[src/rtl/in_debouncer.sv]
// rtl/in_debouncer.sv - per-bit synchroniser, bounce filter and rise/fall event generator
`timescale 1ns/1ps
module in_debouncer #(
  parameter int WIDTH           = 5,
  parameter int SYNC_STAGES     = 2,
  parameter int DEBOUNCE_CYCLES = 3000000
) (
  input  logic             clk,
  input  logic             rst,
  input  logic [WIDTH-1:0] in,
  output logic [WIDTH-1:0] in_stable,
  output logic [WIDTH-1:0] rise,
  output logic [WIDTH-1:0] fall,
  output logic             changed
);

  localparam int CW = $clog2(DEBOUNCE_CYCLES + 1);
  localparam logic [CW-1:0] CNT_MAX = CW'(DEBOUNCE_CYCLES);
  localparam logic [CW-1:0] CNT_ONE = CW'(1);

  typedef enum logic {
    ST_STABLE   = 1'b0,
    ST_COUNTING = 1'b1
  } state_t;

  logic [SYNC_STAGES-1:0][WIDTH-1:0] sync_q, sync_d;
  logic [WIDTH-1:0]                  sync;
  state_t                            state_q [WIDTH];
  state_t                            state_d [WIDTH];
  logic [WIDTH-1:0][CW-1:0]          cnt_q, cnt_d;
  logic [WIDTH-1:0]                  stable_q, stable_d;
  logic [WIDTH-1:0]                  rise_q, rise_d;
  logic [WIDTH-1:0]                  fall_q, fall_d;
  logic                              changed_q, changed_d;

  // Plain shift chain: stage 0 takes the raw pin, the last stage feeds the filter.
  always_comb begin
    sync_d = {sync_q[SYNC_STAGES-2:0], in};
  end

  assign sync = sync_q[SYNC_STAGES-1];

  always_comb begin
    stable_d = stable_q;
    cnt_d    = cnt_q;
    rise_d   = '0;
    fall_d   = '0;
    for (int i = 0; i < WIDTH; i++) begin
      state_d[i] = state_q[i];
      case (state_q[i])
        ST_STABLE: begin
          if (sync[i] != stable_q[i]) begin
            state_d[i] = ST_COUNTING;
            cnt_d[i]   = CNT_ONE;
          end
        end
        ST_COUNTING: begin
          if (sync[i] == stable_q[i]) begin
            // Bounce back: discard all accumulated credit.
            state_d[i] = ST_STABLE;
            cnt_d[i]   = '0;
          end else if (cnt_q[i] == CNT_MAX) begin
            state_d[i]  = ST_STABLE;
            cnt_d[i]    = '0;
            stable_d[i] = sync[i];
            rise_d[i]   = sync[i];
            fall_d[i]   = ~sync[i];
          end else begin
            cnt_d[i] = cnt_q[i] + CNT_ONE;
          end
        end
        default: begin
          state_d[i] = ST_STABLE;
          cnt_d[i]   = '0;
        end
      endcase
    end
    changed_d = |(rise_d | fall_d);
  end

  always_ff @(posedge clk or posedge rst) begin
    if (rst) begin
      sync_q    <= '0;
      cnt_q     <= '0;
      stable_q  <= '0;
      rise_q    <= '0;
      fall_q    <= '0;
      changed_q <= 1'b0;
      for (int i = 0; i < WIDTH; i++) begin
        state_q[i] <= ST_STABLE;
      end
    end else begin
      sync_q    <= sync_d;
      cnt_q     <= cnt_d;
      stable_q  <= stable_d;
      rise_q    <= rise_d;
      fall_q    <= fall_d;
      changed_q <= changed_d;
      for (int i = 0; i < WIDTH; i++) begin
        state_q[i] <= state_d[i];
      end
    end
  end

  assign in_stable = stable_q;
  assign rise      = rise_q;
  assign fall      = fall_q;
  assign changed   = changed_q;

endmodule

[config.mk]
export PLATFORM = asap7
export DESIGN_NAME = in_debouncer
export DESIGN_NICKNAME = d
export VERILOG_FILES = /design/src/rtl/in_debouncer.sv
export SDC_FILE = /design/constraint.sdc
export NUM_CORES = 1
export LEC_CHECK = 0
export BUFFER_PORTS_ARGS = -buffer_cell BUFx2_ASAP7_75t_R
export CORE_ASPECT_RATIO = 1.25
export CORE_UTILIZATION = 35
export CORNER = TC
export DETAILED_ROUTE_END_ITERATION = 10
export HOLD_SLACK_MARGIN = 3.0
export PLACE_DENSITY = 0.51
export SYNTH_ARGS = -nofsm -noshare
export SYNTH_HDL_FRONTEND = slang
export SYNTH_SLANG_ARGS = --single-unit
export TNS_END_PERCENT = 50
[constraint.sdc]
# times in ps, capacitances in fF
create_clock -name clk -period 485 [get_ports clk]
set_clock_uncertainty 15 [all_clocks]
set_input_delay 48.5 -clock clk [delete_from_list [all_inputs] [get_ports clk]]
set_output_delay 48.5 -clock clk [all_outputs]
set_load 5 [all_outputs]
### Word-level counts from Yosys, hierarchy flattened

Cells that the tools add are included.

| operators by class | value |
|---|---|
| add/subtract/negate cells | 5 |
| equal/unequal tests | 20 |
| mux-type cells | 70 |
| bitwise operators | 16 |
| reduce and logical (&&, ||, !) cells | 6 |

Operator list:

| kind | count |
|---|---|
| $mux W22 | 15 |
| $pmux W22 S2 | 5 |
| $add A22 B1 Y22 const B | 5 |
| $eq A22 B22 Y1 const B | 5 |
| $mux W1 | 45 |
| $not A1 Y1 | 15 |
| $reduce_and A3 Y1 | 5 |
| $ne A2 B2 Y1 const B | 5 |
| $pmux W1 S2 | 5 |
| $eq A1 B1 Y1 | 5 |
| $ne A1 B1 Y1 | 5 |
| $or A5 B5 Y5 | 1 |
| $reduce_or A5 Y1 | 1 |

| word-level totals | value |
|---|---|
| register bits | 141 |
| input bits | 7 |
| output and inout port bits | 16 |
| logic and storage cells | 137 |

### Logic depth before layout (Yosys ltp)

Gate-level depths: netlist of run 1.

| depth | value |
|---|---|
| word-level depth | 6 |
| mapped depth | 8 |
| gate-level depth less buffers | 5 |

### Worst setup path before layout of run 1

Ideal clock, no wire load.

| timing path | value |
|---|---|
| path type | register to register |
| start point | register cnt_q[1] (netlist bit) |
| end point | register cnt_q[20] (netlist bit) |
| library setup time | 27.1 ps |
| data arrival time | 303.6 ps |
| required time | 442.9 ps |
| path slack | 139.2 ps |
| stages on the path, launching flop included | 7 |
| path buffers | 1 |
| period minus slack after synthesis | 345.8 ps |
| path through | DFFASRHQNx1 > OR4x1 > BUFx3 > OR3x1 > OR5x1 > OR5x1 > NAND3x1 |

| between the ends | value |
|---|---|
| longest elaborated chain between the ends | 4 |
| elaborated cells on any way between the ends | 5 |
| those cells by class | 1 x add/sub; 1 x eq/ne; 3 x mux |

Ends and longest elaborated chain:

| what | line | source |
|---|---|---|
| start, declared | 30 | `logic [WIDTH-1:0][CW-1:0] cnt_q, cnt_d;` |
| start signal, assigned | 94 | `cnt_q <= cnt_d;` |
| $add A22 B1 Y22 or $eq A22 B22 Y1 (tied branches) | 69, 62 |  |
| $mux W22 (*) | 62 | `end else if (cnt_q[i] == CNT_MAX) begin` |
| $mux W22 (*) | 58 | `if (sync[i] == stable_q[i]) begin` |
| $pmux W22 S2 (*) | 50 | `case (state_q[i])` |

Every way passes the cells marked *; elsewhere a longest branch is shown, timed or not.
A chain may end at the register's enable or synchronous reset.

### Worst setup path in the final report of run 1

| timing path | value |
|---|---|
| start point | register cnt_q[58] (netlist bit) |
| end point | register cnt_q[54] (netlist bit) |

| between the ends | value |
|---|---|
| longest elaborated chain between the ends | 4 |

Ends and longest elaborated chain:

| what | line |
|---|---|
| $eq A22 B22 Y1 | 62 |
| $mux W22 | 62 |
| $mux W22 | 58 |
| $pmux W22 S2 | 50 |

No other way between the ends.

==> results of run 1 <==
==> worst min-delay path by stage <==
stage | to | slack (ps)
finish | sync_d[5]$_DFF_PP0_ | 11
global route | sync_d[5]$_DFF_PP0_ | 5
CTS | sync_d[8]$_DFF_PP0_ | 9
detailed placement | sync[1]$_DFF_PP0_ | 32
global placement | sync[3]$_DFF_PP0_ | 32
floorplan | sync_d[5]$_DFF_PP0_ | 23
==> Yosys cell counts, types with 4 or more instances <==
| library cell | instances |
|---|---|
| DFFASRHQNx1 | 141 |
| INVx1 | 136 |
| NOR2x1 | 48 |
| OA21x2 | 48 |
| OR3x1 | 48 |
| OAI21x1 | 45 |
| OR4x1 | 44 |
| AO21x1 | 41 |
| AND3x1 | 40 |
| BUFx2 | 38 |
| AND4x1 | 37 |
| AND2x2 | 25 |
| NAND2x1 | 22 |
| OR2x2 | 21 |
| AO31x2 | 17 |
| AO32x1 | 17 |
| OR5x1 | 17 |
| XNOR2x2 | 17 |
| OA211x2 | 11 |
| AOI21x1 | 10 |
| AND5x1 | 8 |
| AO22x1 | 8 |
| OA22x2 | 8 |
| NOR3x1 | 7 |
| BUFx3 | 6 |
| AO221x1 | 4 |
| OAI22x1 | 4 |
==> metal layers <==
layer / vias to the layer above / GRT usage, % / share of wire (%)
M5: 0 / 1.49 / 1.3
M1: 3313 / - / -
M6: 0 / 0 / 0
M3: 271 / 14.0 / 51
M4: 24 / 1.86 / 4.9
M7: - / 0 / 0
M2: 4998 / 16.6 / 43
==> logic make-up after synthesis <==
kind of cell / share of synthesized area, %
AND/OR/NAND/NOR: 24.8
buffers and inverters: 7.73
flip-flops: 43.3
AO/OA/AOI/OAI: 21.8
XOR/XNOR: 2.21
other: 0.0355
==> registers in the layout, summed over array words and instances (netlist names) <==
| register | flops |
|---|---|
| in_stable | 5 |
| sync | 5 |
| sync_d | 5 |
| rise | 5 |
| cnt_q | 110 |
| changed | 1 |
| fall | 5 |
| state_q | 5 |
==> power by group through the flow <==
stage	Sequential, uW	Combinational [uW]	Clock (uW)
2_1_floorplan	231	71.3	0
3_3_place_gp	237	71.7	0
3_5_place_dp	237	72.2	0
4_1_cts	232	75.1	340
5_1_grt	232	80.0	352
6_report	231	74.7	333
==> through the flow <==
step           utilization (%)  area (um^2)  std cells
6_report                  40.1          140       1212
5_1_grt                   40.1          140       1212
4_1_cts                   40.1          140       1212
3_5_place_dp              38.1          133       1158
3_3_place_gp              38.1          133       1158
2_1_floorplan                -          129       1022
==> worst reg2reg max path, stage delays in order, from the launching register on <==
cell and delay [ps]:
DFFASRHQNx1 73, OR4x1 44, OR5x1 47, OR5x1 98, OA211x2 75, OA22x2 28
==> layout make-up <==
cell class | instances | area [um^2]
inverter | 136 | 5.99
clock buffer | 19 | 3.75
tie | 141 | 6.17
multi-input combinational | 558 | 60.3
fill | 1816 | 208
sequential | 141 | 53.5
clock inverter | 13 | 1.71
tap | 154 | 4.49
timing repair buffer | 50 | 3.79
==> impl_metrics.py, run 1 <==
metrics = {
    "global_route": {
        "grt_pass1_wl_um": 3900,
        "grt_max_degree": 73,
        "grt_util_all_layers_pct": 6.93,
        "grt_pass1_vias": 7918,
        "grt-ovfl-total": 0,
    },
    "cells_and_area": {
        "syn_to_final_growth_pct": 13.2,
        "num_antenna_cells": 0,
        "nNetsFinal": 1052,
        "most-common-layout-cells": "DFFASRHQNx1 (141), TIEHIx1 (141), INVx1 (135)",
        "drive_above_1_share_pct": 21.9,
    },
    "drt": {
        "wl_m4_um": 116,
        "avgRoutedWirePerCell_um": 1.96,
        "via_per_inst": 7.10,
        "dr.pass1.iters": 4,
        "drt_wl_total_um": 2370,
        "vias": 8606,
        "drtAntennaViolNets": 0,
        "post-route-drc-count": 0,
        "wl_m3_um": 1220,
        "drt_iter0_drc": 194,
        "wl_m2_um": 1010,
    },
    "power": {
        "finalPower_uw": 639,
        "p_int_uw": 420,
        "p_switching_uw": 219,
        "swShare_pct": 34.3,
        "p_leak_uw": 0.0960,
        "comb_power_share_pct": 11.7,
        "power_density_mw_per_mm2": 4580,
        "clockPowerShare_pct": 52.1,
        "vdd_drop_max_uv": 2320,
        "p_seq_share_pct": 36.2,
    },
    "timing": {
        "timing.hold.ws_ps": 11.0,
        "rsz0062_at_grt": "false",
        "fin_tns_setup_ps": 0,
        "fmax_mhz": 2580,
        "final_max_slew_viol_count": 0,
        "worst_slack_ps": 97.9,
        "hold_violations": 0,
        "relSlewSlack_pct": 41.6,
        "tightest_slew_ps": 187,
        "setup_viol": 0,
        "finalCritPeriodShare_pct": 79.8,
        "layout_min_cycle_time_ps": 387,
    },
    "clocking": {
        "cts_tree": "done",
        "cts_resized": 0,
        "cts_hold_buf": 22,
        "clock_latency_ps": 90,
        "cts_buffer_depth": 2,
        "cts.sinks": 141,
        "cts_root_buf": "BUFx4",
        "cts_inserted_buffers": 17,
        "clk_pin_slew_ps": 17,
        "cts_post_setup_buffers_inserted": 0,
        "htreeDepth": 4,
    },
    "logic_synthesis": {
        "synthesis.area_um2": 123,
        "synth_top_area_cell": "DFFASRHQNx1",
        "async_flop_share_pct": 100,
        "ys.flop_type": "DFFASRHQNx1",
        "yosysWarnings": 1,
        "synth_top_cells_by_area": "DFFASRHQNx1 (43%), INVx1 (4.8%), OAI21x1 (4.3%)",
        "yosysSeqAreaShare_pct": 43.3,
        "synth_top_cell_area_share_pct": 43.3,
        "netlist_instances": 882,
        "synth_area_per_cell_um2": 0.140,
        "ys_types": 34,
        "ys_ff_latch": 141,
    },
    "place": {
        "dp_worst_setup_slack_ps": 104,
        "routabilityCongestion": 0.545,
        "hpwlAfterDp_um": 1580,
        "io_buffers": 22,
    },
    "setup_path": {
        "path_cells": "OR4x1 -> OR5x1 -> OR5x1 -> OA211x2 -> OA22x2",
        "r2r-start": "cnt_q[58]$_DFFE_PP0P_",
        "crit_type": "reg2reg",
        "startpoint_type": "flip-flop",
        "r2r_cells": 5,
        "endpoint_kind": "flip-flop",
        "cp_common_cell": "OR5x1",
        "path_depth": 5,
        "critPathSlowestCell": "OR5x1",
        "crit_end": "cnt_q[54]$_DFFE_PP0P_",
        "worstSetupStartpoint": "cnt_q[58]$_DFFE_PP0P_",
        "ff2ff_setup_slack_ps": 98,
        "r2r_end": "cnt_q[54]$_DFFE_PP0P_",
        "arrival_ps": 450,
        "critPathBufInv": 0,
        "crit_family": "simple AND/OR/NAND/NOR gates",
        "critical_path_required_ps": 548,
        "max_stage_delay_ps": 98,
        "path_max_fanout": 18,
    },
    "flow_run": {
        "drv_cap": 0,
    },
    "floorplan": {
        "ioPinCount": 23,
        "coreArea_um2": 348,
        "dieArea_um2": 432,
        "num_rows": 77,
        "dieHeight_um": 23.0,
        "start_util_pct": 35.4,
        "fp.dieW_um": 18.8,
    },
    "worst_hold_path": {
        "hp-class": "in2reg",
        "min_from": "in[0]",
        "holdPathStages": 5,
    },
    "status": {
        "status": "finished clean",
    },
}
No activity file was read; power rests on OpenSTA's default activity.
==> run 2, diff against run 1 <==
--- a/config.mk
+++ b/config.mk
@@ -11,7 +11,7 @@
 export CORNER = TC
 export DETAILED_ROUTE_END_ITERATION = 10
 export HOLD_SLACK_MARGIN = 3.0
-export PLACE_DENSITY = 0.51
+export PLACE_DENSITY = 0.53
 export SYNTH_ARGS = -nofsm -noshare
 export SYNTH_HDL_FRONTEND = slang
 export SYNTH_SLANG_ARGS = --single-unit
==> constraint.sdc (replaced) <==
# times in ps, capacitances in fF
create_clock -name clk -period 356 [get_ports clk]
set_clock_uncertainty 15 [all_clocks]
set_input_delay 35.6 -clock clk [delete_from_list [all_inputs] [get_ports clk]]
set_output_delay 35.6 -clock clk [all_outputs]
set_load 5 [all_outputs]
==> run 2 against run 1 <==
  * Critical path depth is 1 higher
  * Setup slack got worse by 85 ps
  * Die area unchanged
  * Sequential power is 30% higher
  * Global-route usage hardly changed
  * Sequential share of layout area shrank 1.8 points
  * Routed wire length is the same
  * First-iteration DRC count increased by 25%
  * Critical endpoint is now cnt_q[65]$_DFFE_PP0P_
  * Largest cell class unchanged
==> impl_metrics.py, run 2 (synthesis results as in run 1) <==
metrics = {
    "power": {
        "swShare_pct": 34.0,
        "p_switching_uw": 302,
        "p_leak_uw": 0.109,
        "p_seq_share_pct": 33.8,
        "p_int_uw": 588,
        "power_density_mw_per_mm2": 6080,
        "comb_power_share_pct": 15.1,
        "vdd_drop_max_uv": 3350,
        "clockPowerShare_pct": 51.1,
    },
    "setup_path": {
        "crit_type": "reg2reg",
        "path_max_fanout": 12,
        "r2r_cells": 6,
        "endpoint_kind": "flip-flop",
        "critical_path_required_ps": 416,
        "startpoint_type": "flip-flop",
        "arrival_ps": 403,
    },
    "clocking": {
        "clk_pin_slew_ps": 17,
        "clock_latency_ps": 86,
        "cts_post_setup_buffers_inserted": 0,
        "cts_resized": 0,
        "cts_tree": "done",
        "cts_root_buf": "BUFx4",
        "cts_inserted_buffers": 17,
        "cts_hold_buf": 29,
        "cts.sinks": 141,
        "cts_buffer_depth": 2,
        "htreeDepth": 4,
    },
    "drt": {
        "avgRoutedWirePerCell_um": 1.84,
        "dr.pass1.iters": 4,
        "via_per_inst": 6.84,
        "post-route-drc-count": 0,
        "vias": 8807,
        "drt_wl_total_um": 2370,
        "drt_iter0_drc": 242,
        "drtAntennaViolNets": 0,
    },
    "flow_run": {
        "drv_cap": 0,
    },
    "global_route": {
        "grt_pass1_wl_um": 3930,
        "grt_pass1_vias": 8145,
        "grt_util_all_layers_pct": 6.88,
        "grt-ovfl-total": 0,
        "grt_max_degree": 51,
    },
    "timing": {
        "relSlewSlack_pct": 38.2,
        "layout_min_cycle_time_ps": 343,
        "tightest_slew_ps": 198,
        "finalCritPeriodShare_pct": 96.3,
        "fin_tns_setup_ps": 0,
        "fmax_mhz": 2920,
        "hold_violations": 0,
        "setup_viol": 0,
        "rsz0062_at_grt": "false",
        "final_max_slew_viol_count": 0,
        "worst_slack_ps": 13.2,
    },
    "floorplan": {
        "start_util_pct": 35.4,
        "num_rows": 77,
        "fp.dieW_um": 18.8,
        "coreArea_um2": 348,
        "dieHeight_um": 23.0,
        "dieArea_um2": 432,
        "ioPinCount": 23,
    },
    "status": {
        "status": "finished clean",
    },
    "place": {
        "dp_worst_setup_slack_ps": 21.9,
        "routabilityCongestion": 0.554,
        "io_buffers": 22,
        "hpwlAfterDp_um": 1710,
    },
    "cells_and_area": {
        "top_register": "cnt_q",
        "num_antenna_cells": 0,
        "largest_register_ffs": 110,
        "nNetsFinal": 1128,
        "syn_to_final_growth_pct": 18.9,
        "most-common-layout-cells": "DFFASRHQNx1 (141), TIEHIx1 (141), INVx1 (135)",
        "drive_above_1_share_pct": 27.2,
    },
    "worst_hold_path": {
        "hp-class": "in2async",
    },
}
==> run 2: worst max-delay path, stage by stage, from the launching register on <==
cell and delay (ps):
DFFASRHQNx1 73, OR4x1 40, OR5x1 46, OR5x1 60, BUFx6f 30, AND2x2 32
OA211x2 35
==> run 2: worst paths after layout <==
kind	from	endpoint	slack [ps]
max in group asynchronous	rst	cnt_q[27]$_DFFE_PP0P_	220
hold / removal	rst	cnt_q[109]$_DFFE_PP0P_	18
setup / recovery	cnt_q[53]$_DFFE_PP0P_	cnt_q[65]$_DFFE_PP0P_	13
hold reg to reg	sync_d[6]$_DFF_PP0_	sync[1]$_DFF_PP0_	32
min in group clk	in[2]	sync_d[7]$_DFF_PP0_	19
setup reg to reg	cnt_q[53]$_DFFE_PP0P_	cnt_q[65]$_DFFE_PP0P_	13
==> run 2: through the flow <==
| stage | cells | utilization (%) | total power (uW) | hold WS [ps] | cell area, um^2 |
|---|---|---|---|---|---|
| final | 1288 | 42.1 | 891 | 17.8 | 147 |
| after floorplan | 1022 | - | 412 | 10.2 | 129 |
| after global placement | 1227 | 39.9 | 437 | 26.0 | 139 |
| after CTS | 1288 | 42.1 | 899 | 15.7 | 147 |
| after global routing | 1288 | 42.1 | 924 | 15.3 | 147 |
| after detailed placement | 1227 | 39.9 | 437 | 26.1 | 139 |
==> run 2: cell type report <==
class	instances	area, um^2
clock buffers	20	3.82
clock inverters	12	1.88
inverters	136	5.99
flip-flops and latches	141	53.5
multi-input cells	558	60.3
well taps	154	4.49
tie cells	141	6.17
fillers	1729	201
repair buffers	126	10.5
==> run 2: power groups by stage <==
stage          clock [uW]  combinational (uW)  sequential, uW
2_1_floorplan           0                97.2             314
3_3_place_gp            0                 128             309
3_5_place_dp            0                 129             309
4_1_cts               463                 134             302
5_1_grt               480                 142             302
6_report              455                 134             301
==> run 2: per-layer routing <==
metal | wire length (um) | share of wire (%) | vias to the layer above | global-route usage (%)
M6 | 0 | 0 | 0 | 0
M2 | 986 | 42 | 5079 | 15.8
M1 | - | - | 3465 | -
M3 | 1240 | 52 | 238 | 14.7
M5 | 31 | 1.3 | 0 | 1.40
M7 | 0 | 0 | - | 0
M4 | 113 | 4.8 | 25 | 1.48
==> run 3, diff against run 2 <==
--- a/config.mk
+++ b/config.mk
@@ -5,13 +5,14 @@
 export SDC_FILE = /design/constraint.sdc
 export NUM_CORES = 1
 export LEC_CHECK = 0
+export ABC_AREA = 1
 export BUFFER_PORTS_ARGS = -buffer_cell BUFx2_ASAP7_75t_R
 export CORE_ASPECT_RATIO = 1.25
-export CORE_UTILIZATION = 35
+export CORE_UTILIZATION = 57
 export CORNER = TC
 export DETAILED_ROUTE_END_ITERATION = 10
 export HOLD_SLACK_MARGIN = 3.0
-export PLACE_DENSITY = 0.53
+export PLACE_DENSITY = 0.78
 export SYNTH_ARGS = -nofsm -noshare
 export SYNTH_HDL_FRONTEND = slang
 export SYNTH_SLANG_ARGS = --single-unit
==> run 3 against run 2 <==
  * Global-route usage increased by 2.9 points
  * Final area increased by 5.6%
  * Maximum frequency increased by 6.2%
  * First-iteration DRC count shrank 33%
  * Flip-flop and latch count unchanged
  * Clock power down 2%
  * Critical path type unchanged
==> impl_metrics.py, run 3 <==
metrics = {
    "setup_path": {
        "endpoint_kind": "flip-flop",
        "critPathBufInv": 2,
        "path_max_fanout": 9,
        "path_cells": "INVx2 -> NOR2x1 -> NAND2x1 -> NOR2x1 -> NAND2x2 -> OAI21x1 -> BUFx3 -> OAI22x1",
        "crit_family": "simple AND/OR/NAND/NOR gates",
        "ff2ff_setup_slack_ps": 33,
        "critPathSlowestCell": "DFFASRHQNx1",
        "max_stage_delay_ps": 72,
        "crit_type": "reg2reg",
        "arrival_ps": 368,
        "critical_path_required_ps": 401,
        "startpoint_type": "flip-flop",
        "cp_common_cell": "NOR2x1",
    },
    "clocking": {
        "cts_inserted_buffers": 17,
        "clk_pin_slew_ps": 16,
        "cts_tree": "done",
        "cts.sinks": 141,
        "htreeDepth": 4,
        "cts_resized": 0,
        "cts_buffer_depth": 2,
        "cts_root_buf": "BUFx4",
        "clock_latency_ps": 85,
    },
    "drt": {
        "drt_wl_total_um": 2330,
        "vias": 8816,
        "drtAntennaViolNets": 0,
        "avgRoutedWirePerCell_um": 1.77,
        "post-route-drc-count": 0,
        "via_per_inst": 6.68,
        "drt_iter0_drc": 163,
        "dr.pass1.iters": 4,
    },
    "timing": {
        "final_max_slew_viol_count": 0,
        "hold_violations": 0,
        "rsz0062_at_grt": "false",
        "setup_viol": 0,
        "finalCritPeriodShare_pct": 90.7,
        "fmax_mhz": 3100,
        "worst_slack_ps": 33.2,
        "tightest_slew_ps": 137,
        "relSlewSlack_pct": 57.1,
        "fin_tns_setup_ps": 0,
        "layout_min_cycle_time_ps": 323,
    },
    "logic_synthesis": {
        "synthesis.area_um2": 137,
        "ys.flop_type": "DFFASRHQNx1",
        "netlist_instances": 983,
        "yosysSeqAreaShare_pct": 38.9,
        "synth_top_cell_area_share_pct": 38.9,
        "async_flop_share_pct": 100,
        "yosysWarnings": 1,
        "synthTopCellsByCount": "DFFASRHQNx1 (141), NAND2x1 (135), NOR2x1 (119), INVx1 (104), OAI21x1 (52)",
        "synth_area_per_cell_um2": 0.140,
        "ys_types": 33,
        "synth_top_cells_by_area": "DFFASRHQNx1 (39%), NAND2x1 (8.6%), NOR2x1 (7.6%)",
        "synth_top_area_cell": "DFFASRHQNx1",
        "synth.most_common_cell": "DFFASRHQNx1",
        "ys_ff_latch": 141,
    },
    "floorplan": {
        "fp.dieW_um": 15.9,
        "coreArea_um2": 235,
        "ioPinCount": 23,
        "dieArea_um2": 307,
        "dieHeight_um": 19.4,
        "start_util_pct": 58.4,
        "num_rows": 63,
    },
    "power": {
        "swShare_pct": 34.6,
        "clockPowerShare_pct": 51.3,
        "p_leak_uw": 0.112,
        "vdd_drop_max_uv": 2890,
        "p_int_uw": 569,
        "power_density_mw_per_mm2": 5620,
        "finalPower_uw": 871,
        "comb_power_share_pct": 13.7,
        "p_seq_share_pct": 35.0,
        "p_switching_uw": 301,
    },
    "place": {
        "hpwlAfterDp_um": 1730,
        "dp_worst_setup_slack_ps": 38.5,
        "routabilityCongestion": 0.581,
        "io_buffers": 22,
    },
    "cells_and_area": {
        "seq_area_um2": 53.5,
        "nNetsFinal": 1189,
        "top_register": "cnt_q",
        "largest_register_ffs": 110,
        "syn_to_final_growth_pct": 12.7,
        "num_antenna_cells": 0,
        "multi_input_area_um2": 75.4,
        "drive_above_1_share_pct": 23.7,
        "most-common-layout-cells": "DFFASRHQNx1 (141), TIEHIx1 (141), NAND2x1 (135)",
        "fill_cells": 1286,
    },
    "global_route": {
        "grt-ovfl-total": 0,
        "grt_pass1_wl_um": 3920,
        "grt_pass1_vias": 8475,
        "grt_util_all_layers_pct": 9.78,
        "grt_max_degree": 39,
    },
    "flow_run": {
        "drv_cap": 0,
    },
    "worst_hold_path": {
        "hp-class": "in2reg",
    },
    "status": {
        "status": "finished clean",
    },
}
## run 3: worst min-delay path, delay by kind of cell
family | cells | cell delay, ps
buffers and inverters | 5 | 85
## run 3: layout make-up
type | count | share of cell area [%]
multi-input cells | 692 | 48.7
flip-flops and latches | 141 | 34.5
tie cells | 141 | 3.98
repair buffers | 71 | 3.58
inverters | 118 | 3.51
clock buffers | 20 | 2.55
well taps | 126 | 2.37
clock inverters | 11 | 0.781
## run 3: repair_timing
action,in CTS,in global routing
hold endpoints to repair,60,1
setup buffers,0,0
hold buffers,27,1
## run 3: path summary, 6_finish.rpt
check                                            from                     to  cells after the start
worst min-delay path                            in[1]    sync_d[6]$_DFF_PP0_                      5
worst min register to register    sync_d[6]$_DFF_PP0_      sync[1]$_DFF_PP0_                      1
min in group asynchronous                         rst    sync_d[6]$_DFF_PP0_                      5
worst max register to register  cnt_q[39]$_DFFE_PP0P_  cnt_q[33]$_DFFE_PP0P_                      8
max in group asynchronous                         rst  cnt_q[54]$_DFFE_PP0P_                      6
worst max-delay path            cnt_q[39]$_DFFE_PP0P_  cnt_q[33]$_DFFE_PP0P_                      8
## run 3: kinds of logic after synthesis
logic type	synth area share [%]
flops	38.9
buf+inv	6.14
simple gates	33.0
other cells	0.0318
compound gates	14.4
xor+xnor	7.49
## run 3: layer usage
metal | routed length, um | vias up | global-route usage, %
M1 | - | 3428 | -
M2 | 834 | 5026 | 21.1
M3 | 1320 | 334 | 22.3
M4 | 140 | 28 | 1.66
M5 | 34 | 0 | 2.25
M6 | 0 | 0 | 0
M7 | 0 | - | 0
## run 3: power groups by stage
stage / clock (uW) / combinational (uW) / sequential [uW]
floorplan: 0 / 108 / 307
global placement: 0 / 113 / 311
detailed placement: 0 / 114 / 312
CTS: 450 / 119 / 305
global route: 463 / 126 / 306
finish: 447 / 119 / 305
## run 3: metrics by stage
step	hold WS, ps	instance area, um^2	std cells	utilization [%]
after global placement	26.0	148	1261	62.8
after CTS	3.60	155	1319	65.8
after global routing	3.88	155	1320	65.9
after detailed placement	26.2	148	1261	62.8
after floorplan	10.2	143	1123	-
final	7.82	155	1320	65.9
